<file path="config.mk">
export PLATFORM = ihp-sg13g2
export DESIGN_NAME = crp16_alu_logic_pipe
export DESIGN_NICKNAME = d
export VERILOG_FILES = /design/src/rtl/crp16_alu_logic_pipe_pkg.sv /design/src/rtl/crp16_alu_logic_core.sv /design/src/rtl/crp16_alu_logic_pipe.sv
export SDC_FILE = /design/constraint.sdc
export NUM_CORES = 1
export LEC_CHECK = 0
export ABC_AREA = 1
export BUFFER_PORTS_ARGS = -buffer_cell sg13g2_buf_2
export CAP_MARGIN = 40
export CORE_ASPECT_RATIO = 1.4
export CORE_UTILIZATION = 55
export CTS_BUF_LIST = sg13g2_buf_4 sg13g2_buf_8 sg13g2_buf_16
export CTS_CLUSTER_SIZE = 5
export DETAILED_ROUTE_END_ITERATION = 10
export GPL_ROUTABILITY_DRIVEN = 1
export MAX_ROUTING_LAYER = Metal4
export PLACE_DENSITY = 0.89
export SLEW_MARGIN = 0
export SYNTH_ARGS = -nofsm -noshare
export SYNTH_HDL_FRONTEND = slang
export SYNTH_SLANG_ARGS = --single-unit
</file>
<file path="constraint.sdc">
create_clock -name clock -period 4.91 [get_ports clock]
set_clock_uncertainty 0.2 [all_clocks]
set_input_delay 0.7365 -clock clock [delete_from_list [all_inputs] [get_ports clock]]
set_output_delay 0.7365 -clock clock [all_outputs]
set_load 0.1 [all_outputs]
</file>
<file path="src/rtl/crp16_alu_logic_pipe_pkg.sv">
// Shared definitions for the CRP16 ALU logic unit: operation width and the 8-op encoding.
package crp16_alu_logic_pipe_pkg;

  localparam int LOP_W = 3;

  // op[1:0] keeps the legacy AND/OR/NOT/XOR meaning when op[2]=0.
  typedef enum logic [LOP_W-1:0] {
    LOP_AND  = 3'b000,
    LOP_OR   = 3'b001,
    LOP_NOT  = 3'b010,
    LOP_XOR  = 3'b011,
    LOP_NAND = 3'b100,
    LOP_NOR  = 3'b101,
    LOP_XNOR = 3'b110,
    LOP_ANDN = 3'b111
  } lop_e;

endpackage

</file>
<file path="src/rtl/crp16_alu_logic_core.sv">
// Combinational bitwise-logic core of the CRP16 ALU: (x, y, op) -> result.
module crp16_alu_logic_core
  import crp16_alu_logic_pipe_pkg::*;
#(
  parameter int WIDTH = 16
) (
  input  logic [WIDTH-1:0] x,
  input  logic [WIDTH-1:0] y,
  input  logic [LOP_W-1:0] op,
  output logic [WIDTH-1:0] result
);

  always_comb begin
    result = '0;
    unique case (lop_e'(op))
      LOP_AND:  result = x & y;
      LOP_OR:   result = x | y;
      LOP_NOT:  result = ~y;
      LOP_XOR:  result = x ^ y;
      LOP_NAND: result = ~(x & y);
      LOP_NOR:  result = ~(x | y);
      LOP_XNOR: result = ~(x ^ y);
      LOP_ANDN: result = x & ~y;
    endcase
  end

endmodule

</file>
<file path="src/rtl/crp16_alu_logic_pipe.sv">
// Two-stage valid/ready pipelined logic unit for the CRP16 ALU with Z/N flags on consume.
module crp16_alu_logic_pipe
  import crp16_alu_logic_pipe_pkg::*;
#(
  parameter int WIDTH = 16
) (
  input  logic             clock,
  input  logic             reset,
  input  logic             in_valid,
  output logic             in_ready,
  input  logic [WIDTH-1:0] x,
  input  logic [WIDTH-1:0] y,
  input  logic [LOP_W-1:0] op,
  output logic             out_valid,
  input  logic             out_ready,
  output logic [WIDTH-1:0] out,
  output logic             flag_z,
  output logic             flag_n
);

  logic             vld_p1;
  logic             vld_p2;
  logic [WIDTH-1:0] x_p1;
  logic [WIDTH-1:0] y_p1;
  logic [LOP_W-1:0] op_p1;
  logic [WIDTH-1:0] res_p1;
  logic [WIDTH-1:0] res_p2;
  logic             s2_adv;
  logic             accept;
  logic             consume;

  // Ready chain is intentionally combinational from out_ready.
  assign s2_adv   = vld_p1 & (~vld_p2 | out_ready);
  assign in_ready = ~vld_p1 | s2_adv;
  assign accept   = in_valid & in_ready;
  assign consume  = vld_p2 & out_ready;

  // Stage 1: operand capture
  always_ff @(posedge clock or posedge reset) begin
    if (reset) begin
      vld_p1 <= 1'b0;
      x_p1   <= '0;
      y_p1   <= '0;
      op_p1  <= '0;
    end else begin
      if (accept) begin
        x_p1  <= x;
        y_p1  <= y;
        op_p1 <= op;
      end
      if (accept) begin
        vld_p1 <= 1'b1;
      end else if (s2_adv) begin
        vld_p1 <= 1'b0;
      end
    end
  end

  crp16_alu_logic_core #(
    .WIDTH (WIDTH)
  ) u_core (
    .x      (x_p1),
    .y      (y_p1),
    .op     (op_p1),
    .result (res_p1)
  );

  // Stage 2: result register and flags
  always_ff @(posedge clock or posedge reset) begin
    if (reset) begin
      vld_p2 <= 1'b0;
      res_p2 <= '0;
      flag_z <= 1'b0;
      flag_n <= 1'b0;
    end else begin
      if (s2_adv) begin
        res_p2 <= res_p1;
        vld_p2 <= 1'b1;
      end else if (consume) begin
        vld_p2 <= 1'b0;
      end
      if (consume) begin
        flag_z <= (res_p2 == '0);
        flag_n <= res_p2[WIDTH-1];
      end
    end
  end

  assign out_valid = vld_p2;
  assign out       = res_p2;

endmodule

</file>
==> flow_metrics.py, run 1 <==
metrics = {
    "setup_path": {
        "ff2ff_path_depth": 8,
        "worstPathRequired_ns": 4.83,
        "crit_fanout": 8,
        "max_stage_delay_ns": 0.20,
        "reg2reg_slack_ns": 3.07,
        "crit_arrival_ns": 2.12,
        "path_common_cell": "buf_1",
        "end_kind": "flop",
        "timing.rr.start": "out_valid",
        "cp-start-kind": "input pin",
        "crit_type": "in2reg",
        "crit_slowest_cell": "buf_1",
        "path_cells": "buf_2 -> nand2_1 -> nand3_1 -> nand2_1 -> buf_1 -> buf_1 -> buf_1 -> buf_1 -> mux2_1",
        "timing.rr.end": "y_p1[7]",
    },
    "global_route": {
        "grt.overflow.total": 0,
        "antenna_found_initial": 0,
        "grt_usage": 0.106,
        "grt_max_degree": 9,
        "grt_pass1_wl_um": 16100,
        "grt_pass1_vias": 2666,
    },
    "pwr": {
        "p_leak_uw": 0.262,
        "p_clk_frac": 0.076,
        "combPwrFrac": 0.454,
        "switchingPower_uw": 826,
        "intPower_uw": 1210,
        "p_seq_frac": 0.470,
        "switching_share": 0.406,
        "vdd_drop_max_mv": 5.62,
        "pwr_density_cell_nw_per_um2": 325,
    },
    "route": {
        "vias_per_cell": 5.88,
        "drtIter0Drc": 238,
        "drc": 0,
        "drt_first_pass_iters": 4,
        "post_drt_wl_per_cell_um": 22.0,
        "postRouteAntennaNets": 0,
        "totalWireLength_um": 9820,
        "vias": 2628,
    },
    "synth": {
        "yosysWarnings": 1,
        "netlist_instances": 365,
        "ys_types": 20,
        "synth_nets": 404,
        "synthTopCellsByArea": "dfrbpq_1 48%, nand2_2 10%, nand3_1 8.1%, nand2_1 6.8%, nor2_1 6.6%",
        "yosysSeqAreaShare": 0.483,
        "synth-seq-cells": 55,
        "syn_avg_cell_area_sq_um": 15.3,
        "synth_ff_type": "dfrbpq_1",
        "synth_area_leader_cell": "dfrbpq_1",
        "synthesis.area_sq_um": 5580,
        "synth_top_area_share": 0.483,
    },
    "cts": {
        "cts_tree": "done",
        "clock_latency_ns": 0.23,
        "cts_max_level": 3,
        "numClockSinks": 55,
        "cts_buffer_depth": 2,
        "post_cts_resized": 0,
        "clockRootBuffer": "buf_4",
        "cts_setup_buffers": 0,
        "clkTransAtPathRegs_ns": 0.05,
        "cts_hold_buf": 0,
        "cts_inserted_buffers": 9,
    },
    "sta": {
        "finalHoldViolations": 0,
        "rsz0062_at_grt": "no",
        "drv_fanout": 0,
        "fmax_mhz": 454,
        "slew_headroom": 0.873,
        "finalCritPeriodShare": 0.449,
        "period_minus_slack_ns": 2.20,
        "fin_setup_tns_ns": 0,
        "worstMarginPinSlew_ns": 0.318,
        "setup_violations": 0,
        "final_max_slew_viol_count": 0,
    },
    "floorplanning": {
        "fp.dieH_um": 154,
        "rows": 31,
        "ios": 59,
        "initial_core_util": 0.563,
        "die_w_um": 120,
        "n_tap_cell": 0,
        "core_sq_um": 9900,
        "die_area_sq_um": 18500,
    },
    "finish": {
        "antenna_cells": 0,
        "multi_input_area_sq_um": 2520,
        "nFillCells": 521,
        "final_cells": 447,
        "area_growth_pct": 11.9,
        "seqCellArea_sq_um": 2690,
        "drive_gt1_frac": 0.275,
        "design_area_sq_um": 6240,
        "final_nets": 487,
    },
    "placement": {
        "gp_congestion": 0.594,
        "dp.cells": 437,
        "hpwlAfterDp_um": 8020,
        "placed_cell_area_sq_um": 6110,
        "io_buffers": 58,
    },
    "min_path": {
        "hp-class": "reg2reg",
        "whs_path_depth": 2,
        "min_from": "out[14]",
        "hold_end": "out[14]",
    },
    "outcome": {
        "status": "complete, no violations",
    },
    "flow_run": {
        "max_cap_viol_count": 0,
    },
}
sequential cells by signal, indices dropped and copies added (netlist names):
register,flops
y_p1,16
flag_z,1
vld_p1,1
out,16
flag_n,1
x_p1,16
op_p1,3
out_valid,1
critical path, delay by kind of cell:
family	cells	cell delay, ns
and+or+nand+nor	3	0.33
muxes	1	0.19
buffers and inverters	5	0.85
logic make-up after synthesis:
family / synth area share
AOI/OAI and AO/OA: 0.0416
buffers and inverters: 0.0654
DFF: 0.483
muxes: 0.0553
and+or+nand+nor: 0.355
metrics by stage:
step	setup WS [ns]	power [uW]	utilization	hold slack, ns
after floorplan	2.46	1710	-	0.104
after CTS	2.71	2030	0.631	0.112
after global placement	2.57	1840	0.617	0.0943
final	2.71	2030	0.631	0.112
after detailed placement	2.46	1880	0.617	0.0982
after global routing	2.59	2150	0.631	0.133
worst max-delay path by stage:
stage,endpoint,slack [ns],depth (start not counted),from
2_1_floorplan,in_ready,2.46,2,out_ready
3_3_place_gp,y_p1[7],2.57,9,out_ready
3_5_place_dp,y_p1[7],2.46,9,out_ready
4_1_cts,y_p1[7],2.71,9,out_ready
5_1_grt,y_p1[7],2.59,9,out_ready
6_report,y_p1[7],2.71,9,out_ready
metal layers:
| metal | wire length (um) | vias up | track usage |
|---|---|---|---|
| Metal4 | 291 | 0 | 0 |
| Metal3 | 4160 | 63 | 0.109 |
| Metal5 | 0 | - | - |
| Metal2 | 5370 | 1159 | 0.208 |
| Metal1 | - | 1406 | - |
cell usage in the layout (no fill, tap or decap):
cell,instances
inv_4,1
inv_2,1
nand3_1,50
buf_1,34
nand4_1,1
o21ai_1,5
nor2_1,51
nand2_1,52
inv_1,20
a21oi_1,19
buf_4,9
nand2_2,53
nor3_1,16
mux2_1,17
a21oi_2,1
nor4_1,4
buf_2,58
dfrbpq_1,55
area by class of cell:
cell class / instances / share of cell area
multi-input cells: 269 / 0.403
clock inverters: 1 / 0.000872
clock buffers: 9 / 0.0209
inverters: 21 / 0.0195
repair buffers: 92 / 0.124
flip-flops and latches: 55 / 0.432
cells in the mapped netlist, types with 2 or more instances:
cell      count
dfrbpq_1     55
nand2_2      53
nand2_1      52
nor2_1       51
nand3_1      50
a21oi_1      19
inv_1        19
mux2_1       17
nor3_1       16
buf_1         8
buf_2         7
o21ai_1       5
nor4_1        4
buf_4         2
buf_8         2
power groups by stage:
| stage | registers [uW] | logic (uW) | clock network, uW |
|---|---|---|---|
| 4_1_cts | 955 | 920 | 158 |
| 3_5_place_dp | 962 | 917 | 0 |
| 2_1_floorplan | 1180 | 535 | 0 |
| 3_3_place_gp | 954 | 890 | 0 |
| 5_1_grt | 973 | 1000 | 175 |
| 6_report | 955 | 923 | 154 |
No activity file was read; power rests on OpenSTA's default activity.
==> inputs of run 2 (changes only) <==
Clock period 4.91 ns to 2.2 ns, I/O delays scaled along.
==> run 2 against run 1 <==
Compared with the run above: global-route usage increased by 0.33 points; sequential power increased by 120%; largest power group unchanged; setup slack got worse by 2.0 ns; final area increased by 0.32%; total power increased by 120%; die area unchanged; routed wire length increased by 3.6%; critical path type is now reg2reg; non-clock buffer count increased by 2; core utilization increased by 0.20 points.
==> flow_metrics.py, run 2 (synthesis results as in run 1) <==
metrics = {
    "cts": {
        "cts_setup_buffers": 0,
        "cts_inserted_buffers": 9,
        "clock_latency_ns": 0.24,
        "cts_tree": "done",
        "cts_buffer_depth": 2,
        "clkTransAtPathRegs_ns": 0.05,
        "numClockSinks": 55,
        "clockRootBuffer": "buf_4",
        "cts_hold_buf": 0,
        "post_cts_resized": 0,
        "cts_max_level": 3,
    },
    "floorplanning": {
        "rows": 31,
        "ios": 59,
        "n_tap_cell": 0,
        "fp.dieH_um": 154,
        "core_sq_um": 9900,
        "initial_core_util": 0.563,
        "die_w_um": 120,
        "die_area_sq_um": 18500,
    },
    "finish": {
        "layout_commonest_cell": "buf_2",
        "final_nets": 489,
        "final_cells": 449,
        "layout_common_cells": "61 x buf_2, 55 x dfrbpq_1, 53 x nand2_2",
        "nFillCells": 529,
        "drive_gt1_frac": 0.281,
        "area_growth_pct": 12.3,
        "antenna_cells": 0,
    },
    "sta": {
        "slew_headroom": 0.875,
        "fin_setup_tns_ns": 0,
        "fmax_mhz": 674,
        "worstMarginPinSlew_ns": 0.314,
        "drv_fanout": 0,
        "finalCritPeriodShare": 0.674,
        "final_max_slew_viol_count": 0,
        "rsz0062_at_grt": "no",
        "setup_violations": 0,
        "finalHoldViolations": 0,
        "setup_ws_ns": 0.717,
        "period_minus_slack_ns": 1.48,
    },
    "setup_path": {
        "cp-endpoint": "y_p1[10]",
        "crit_type": "reg2reg",
        "ff2ff_path_depth": 6,
        "worstPathRequired_ns": 2.12,
        "end_kind": "flop",
        "cp-startpoint": "out_valid",
        "crit_arrival_ns": 1.40,
        "crit_fanout": 7,
        "timing.rr.start": "out_valid",
        "timing.rr.end": "y_p1[10]",
        "reg2reg_slack_ns": 0.72,
        "cp-start-kind": "flop",
    },
    "global_route": {
        "use_metal4": 0,
        "grt.overflow.total": 0,
        "gr-usage-metal2": 0.214,
        "grt_max_degree": 9,
        "busiest_layer": "Metal2",
        "grt_usage": 0.109,
        "grt_pass1_vias": 2612,
        "antenna_found_initial": 0,
        "grt_pass1_wl_um": 16400,
        "grtUsagemetal3": 0.113,
    },
    "route": {
        "post_drt_wl_per_cell_um": 22.7,
        "vias": 2690,
        "drt_first_pass_iters": 4,
        "drtIter0Drc": 237,
        "drc": 0,
        "postRouteAntennaNets": 0,
        "totalWireLength_um": 10200,
        "vias_per_cell": 5.99,
    },
    "placement": {
        "gp_congestion": 0.595,
        "pre_cts_slack_ns": 0.548,
        "dp.cells": 439,
        "io_buffers": 58,
        "hpwlAfterDp_um": 8010,
    },
    "outcome": {
        "status": "complete, no violations",
    },
    "min_path": {
        "hp-class": "in2reg",
    },
    "pwr": {
        "vdd_drop_max_mv": 6.74,
        "pwr_density_cell_nw_per_um2": 725,
        "p_leak_uw": 0.259,
    },
    "flow_run": {
        "max_cap_viol_count": 0,
    },
}
## run 2: through the flow
step | total power, uW | utilization | hold WS (ns) | area (sq um)
floorplan | 3830 | - | 0.104 | 5580
global placement | 4130 | 0.619 | 0.0923 | 6130
detailed placement | 4200 | 0.619 | 0.0999 | 6130
CTS | 4560 | 0.633 | 0.0405 | 6260
global route | 4810 | 0.633 | 0.0354 | 6260
finish | 4540 | 0.633 | 0.0488 | 6260
## run 2: where the power goes
part	internal, uW	total [uW]	switching [uW]
sequential	1910	2140	223
clock	152	351	199
combinational	632	2060	1420
## run 2: worst max-delay path, cell delays in order, from the launching register on
cell and delay, ns:
dfrbpq_1 0.21, nand2_1 0.09, nand3_1 0.15, nand2_1 0.17, buf_1 0.19, buf_1 0.18, mux2_1 0.19
## run 2: final cells by class
| type | instances | area (sq um) | share of cell area |
|---|---|---|---|
| Clock buffer | 9 | 131 | 0.0209 |
| Clock inverter | 1 | 5.44 | 0.000869 |
| Inverter | 21 | 122 | 0.0194 |
| Multi-Input combinational cell | 269 | 2520 | 0.402 |
| Sequential cell | 55 | 2690 | 0.430 |
| Timing Repair Buffer | 94 | 793 | 0.127 |
## run 2: worst min path at each step
| stage | start | end | slack, ns | cells past startpoint |
|---|---|---|---|---|
| final | out_ready | out_valid | 0.05 | 2 |
| after global routing | out_ready | out_valid | 0.04 | 2 |
| after CTS | out_ready | out_valid | 0.04 | 2 |
| after detailed placement | out[14] | out[14] | 0.1 | 2 |
| after global placement | flag_z | flag_z | 0.09 | 2 |
| after floorplan | x_p1[0] | x_p1[0] | 0.10 | 2 |
## run 2: per-layer routing
metal / part of all wire / routed length [um]
Metal3: 0.42 / 4300
Metal5: 0 / 0
Metal4: 0.046 / 469
Metal2: 0.53 / 5400
==> inputs of run 3 (changes only) <==
Settings changed: CORE_UTILIZATION 55 to 51, PLACE_DENSITY 0.89 to 0.87.
Clock period 2.2 ns to 1.2 ns, I/O delays scaled along.
==> run 3 against run 2 <==
Compared with the run above: the run now ends with setup timing unresolved; flip-flop and latch count unchanged; final area up 23%; register-to-register slack worse by 0.81 ns; sequential share of layout area down 7.9 points; clock-buffer cell count unchanged; combinational power up 140%; routed wire length up 25%.
==> flow_metrics.py, run 3 (synthesis results as in run 1) <==
metrics = {
    "outcome": {
        "status": "complete, but fails checks",
        "violations": "setup timing",
    },
    "setup_path": {
        "worstPathRequired_ns": 1.12,
        "cp_num_buf_inv": 3,
        "max_stage_delay_ns": 0.23,
        "crit_arrival_ns": 1.21,
        "cpLargestDelayFamily": "simple AND/OR/NAND/NOR gates",
        "crit_fanout": 8,
        "cp-start-kind": "flop",
        "path_common_cell": "nand2_2",
        "crit_slowest_cell": "dfrbpq_2",
        "path_cells": "inv_4 -> a21oi_2 -> buf_8 -> buf_4 -> nand3_1 -> nand3_1 -> nand2_2 -> nand2_2 -> nand2_2 -> nand2_2",
        "crit_type": "reg2reg",
        "end_kind": "flop",
    },
    "finish": {
        "postLayoutCoreUtil": 0.724,
        "area_growth_pct": 37.9,
        "final_nets": 562,
        "antenna_cells": 0,
        "drive_gt1_frac": 0.394,
        "nFillCells": 439,
        "layout_common_cells": "78 x nand2_2, 75 x buf_2, 51 x dfrbpq_1",
        "layout_commonest_cell": "nand2_2",
    },
    "global_route": {
        "grt.overflow.total": 0,
        "grt_pass1_wl_um": 18400,
        "grt_pass1_vias": 3074,
        "grt_usage": 0.113,
        "antenna_found_initial": 0,
        "grt_max_degree": 9,
    },
    "min_path": {
        "hp-class": "in2async",
    },
    "route": {
        "drt-metal2-wl_um": 6630,
        "vias": 3083,
        "wl_metal4_um": 1340,
        "drtIter0Drc": 383,
        "totalWireLength_um": 12700,
        "drt_first_pass_iters": 4,
        "vias_per_cell": 5.84,
        "postRouteAntennaNets": 0,
        "wl_metal3_um": 4750,
        "drc": 0,
        "post_drt_wl_per_cell_um": 24.1,
    },
    "sta": {
        "rsz0062_at_grt": "yes",
        "slew_headroom": 0.911,
        "finalHoldViolations": 0,
        "fmax_mhz": 774,
        "setup_violations": 16,
        "worstMarginPinSlew_ns": 0.223,
        "final_max_slew_viol_count": 0,
        "setup_ws_ns": -0.0917,
        "fin_setup_tns_ns": -0.879,
        "drv_fanout": 0,
        "finalCritPeriodShare": 1.08,
        "period_minus_slack_ns": 1.29,
    },
    "cts": {
        "numClockSinks": 55,
        "cts_buffer_depth": 2,
        "clock_latency_ns": 0.24,
        "cts_inserted_buffers": 9,
        "cts_tree": "done",
        "clkTransAtPathRegs_ns": 0.05,
        "cts_max_level": 3,
        "clockRootBuffer": "buf_4",
    },
    "placement": {
        "gp_congestion": 0.603,
        "hpwlAfterDp_um": 8350,
        "io_buffers": 58,
    },
    "floorplanning": {
        "initial_core_util": 0.525,
        "fp.dieH_um": 159,
        "ios": 59,
        "die_area_sq_um": 19600,
        "die_w_um": 123,
        "core_sq_um": 10600,
        "rows": 32,
        "n_tap_cell": 0,
    },
    "pwr": {
        "vdd_drop_max_mv": 10.4,
        "p_leak_uw": 0.256,
        "pwr_density_cell_nw_per_um2": 1240,
    },
    "flow_run": {
        "max_cap_viol_count": 0,
    },
}
-- run 3: changes by cell type in the layout (fill, tap and decap cells not counted), moves of 4 or more --
cell | before | now
nor3_2 | 0 | 10
nand2_2 | 53 | 78
nor2_2 | 0 | 7
nor3_1 | 16 | 6
dlygate4sd3_1 | 0 | 36
nor2_1 | 51 | 44
dfrbpq_2 | 0 | 4
buf_4 | 9 | 15
dfrbpq_1 | 55 | 51
inv_1 | 20 | 25
nand2_1 | 52 | 27
buf_8 | 0 | 14
buf_2 | 61 | 75
-- run 3: area by class of cell --
class                           instances  area, sq um  area share
Clock buffer                            9          131      0.0170
Clock inverter                          7         38.1     0.00495
Inverter                               21          123      0.0160
Multi-Input combinational cell        269         2710       0.352
Sequential cell                        55         2700       0.351
Timing Repair Buffer                  167         1990       0.259
-- run 3: path summary, 6_finish.rpt --
kind | startpoint | end | slack (ns) | depth (start not counted)
setup / recovery | op_p1[1] | out[1] | -0.09 | 10
hold / removal | reset | out[9] | 0.03 | 2
setup reg to reg | op_p1[1] | out[1] | -0.09 | 10
hold reg to reg | out[14] | out[14] | 0.11 | 2
max in group asynchronous | reset | x_p1[7] | 0.49 | 4
min in group clock | in_valid | op_p1[2] | 0.04 | 4
-- run 3: what timing repair did --
action                                  in CTS  in global routing
endpoints found under the setup margin      19                 21
resized for setup                           16                 50
setup buffers                                4                 13
pin swaps                                   10                 16
hold endpoints to repair                    37                  0
hold buffers                                37                  0
-- run 3: metal layers --
metal,global-route usage,part of all wire
Metal4,0.0104,0.11
Metal5,-,0
Metal3,0.112,0.37
Metal2,0.217,0.52
-- run 3: power breakdown --
group / switching [uW] / total (uW) / internal, uW
Sequential: 458 / 3970 / 3520
Clock: 393 / 687 / 294
Combinational: 3070 / 4910 / 1840
Total: 3920 / 9570 / 5650
-- run 3: worst reg2reg max path, stage by stage (launching register included) --
cell and delay (ns):
dfrbpq_2 0.23, inv_4 0.04, a21oi_2 0.11, buf_8 0.10, buf_4 0.11, nand3_1 0.11, nand3_1 0.09, nand2_2 0.06
nand2_2 0.04, nand2_2 0.05, nand2_2 0.03
-- run 3: through the flow --
stage	instance area, sq um	hold slack [ns]	setup WS [ns]	instances	total power, uW
global route	7690	0.0170	-0.163	528	10000
floorplan	5610	0.0624	-0.761	365	7050
CTS	7380	0.0246	-0.0167	516	9000
finish	7690	0.0289	-0.0917	528	9570
global placement	6480	0.0764	-0.0408	460	7930
detailed placement	6480	0.0973	-0.0879	460	8080
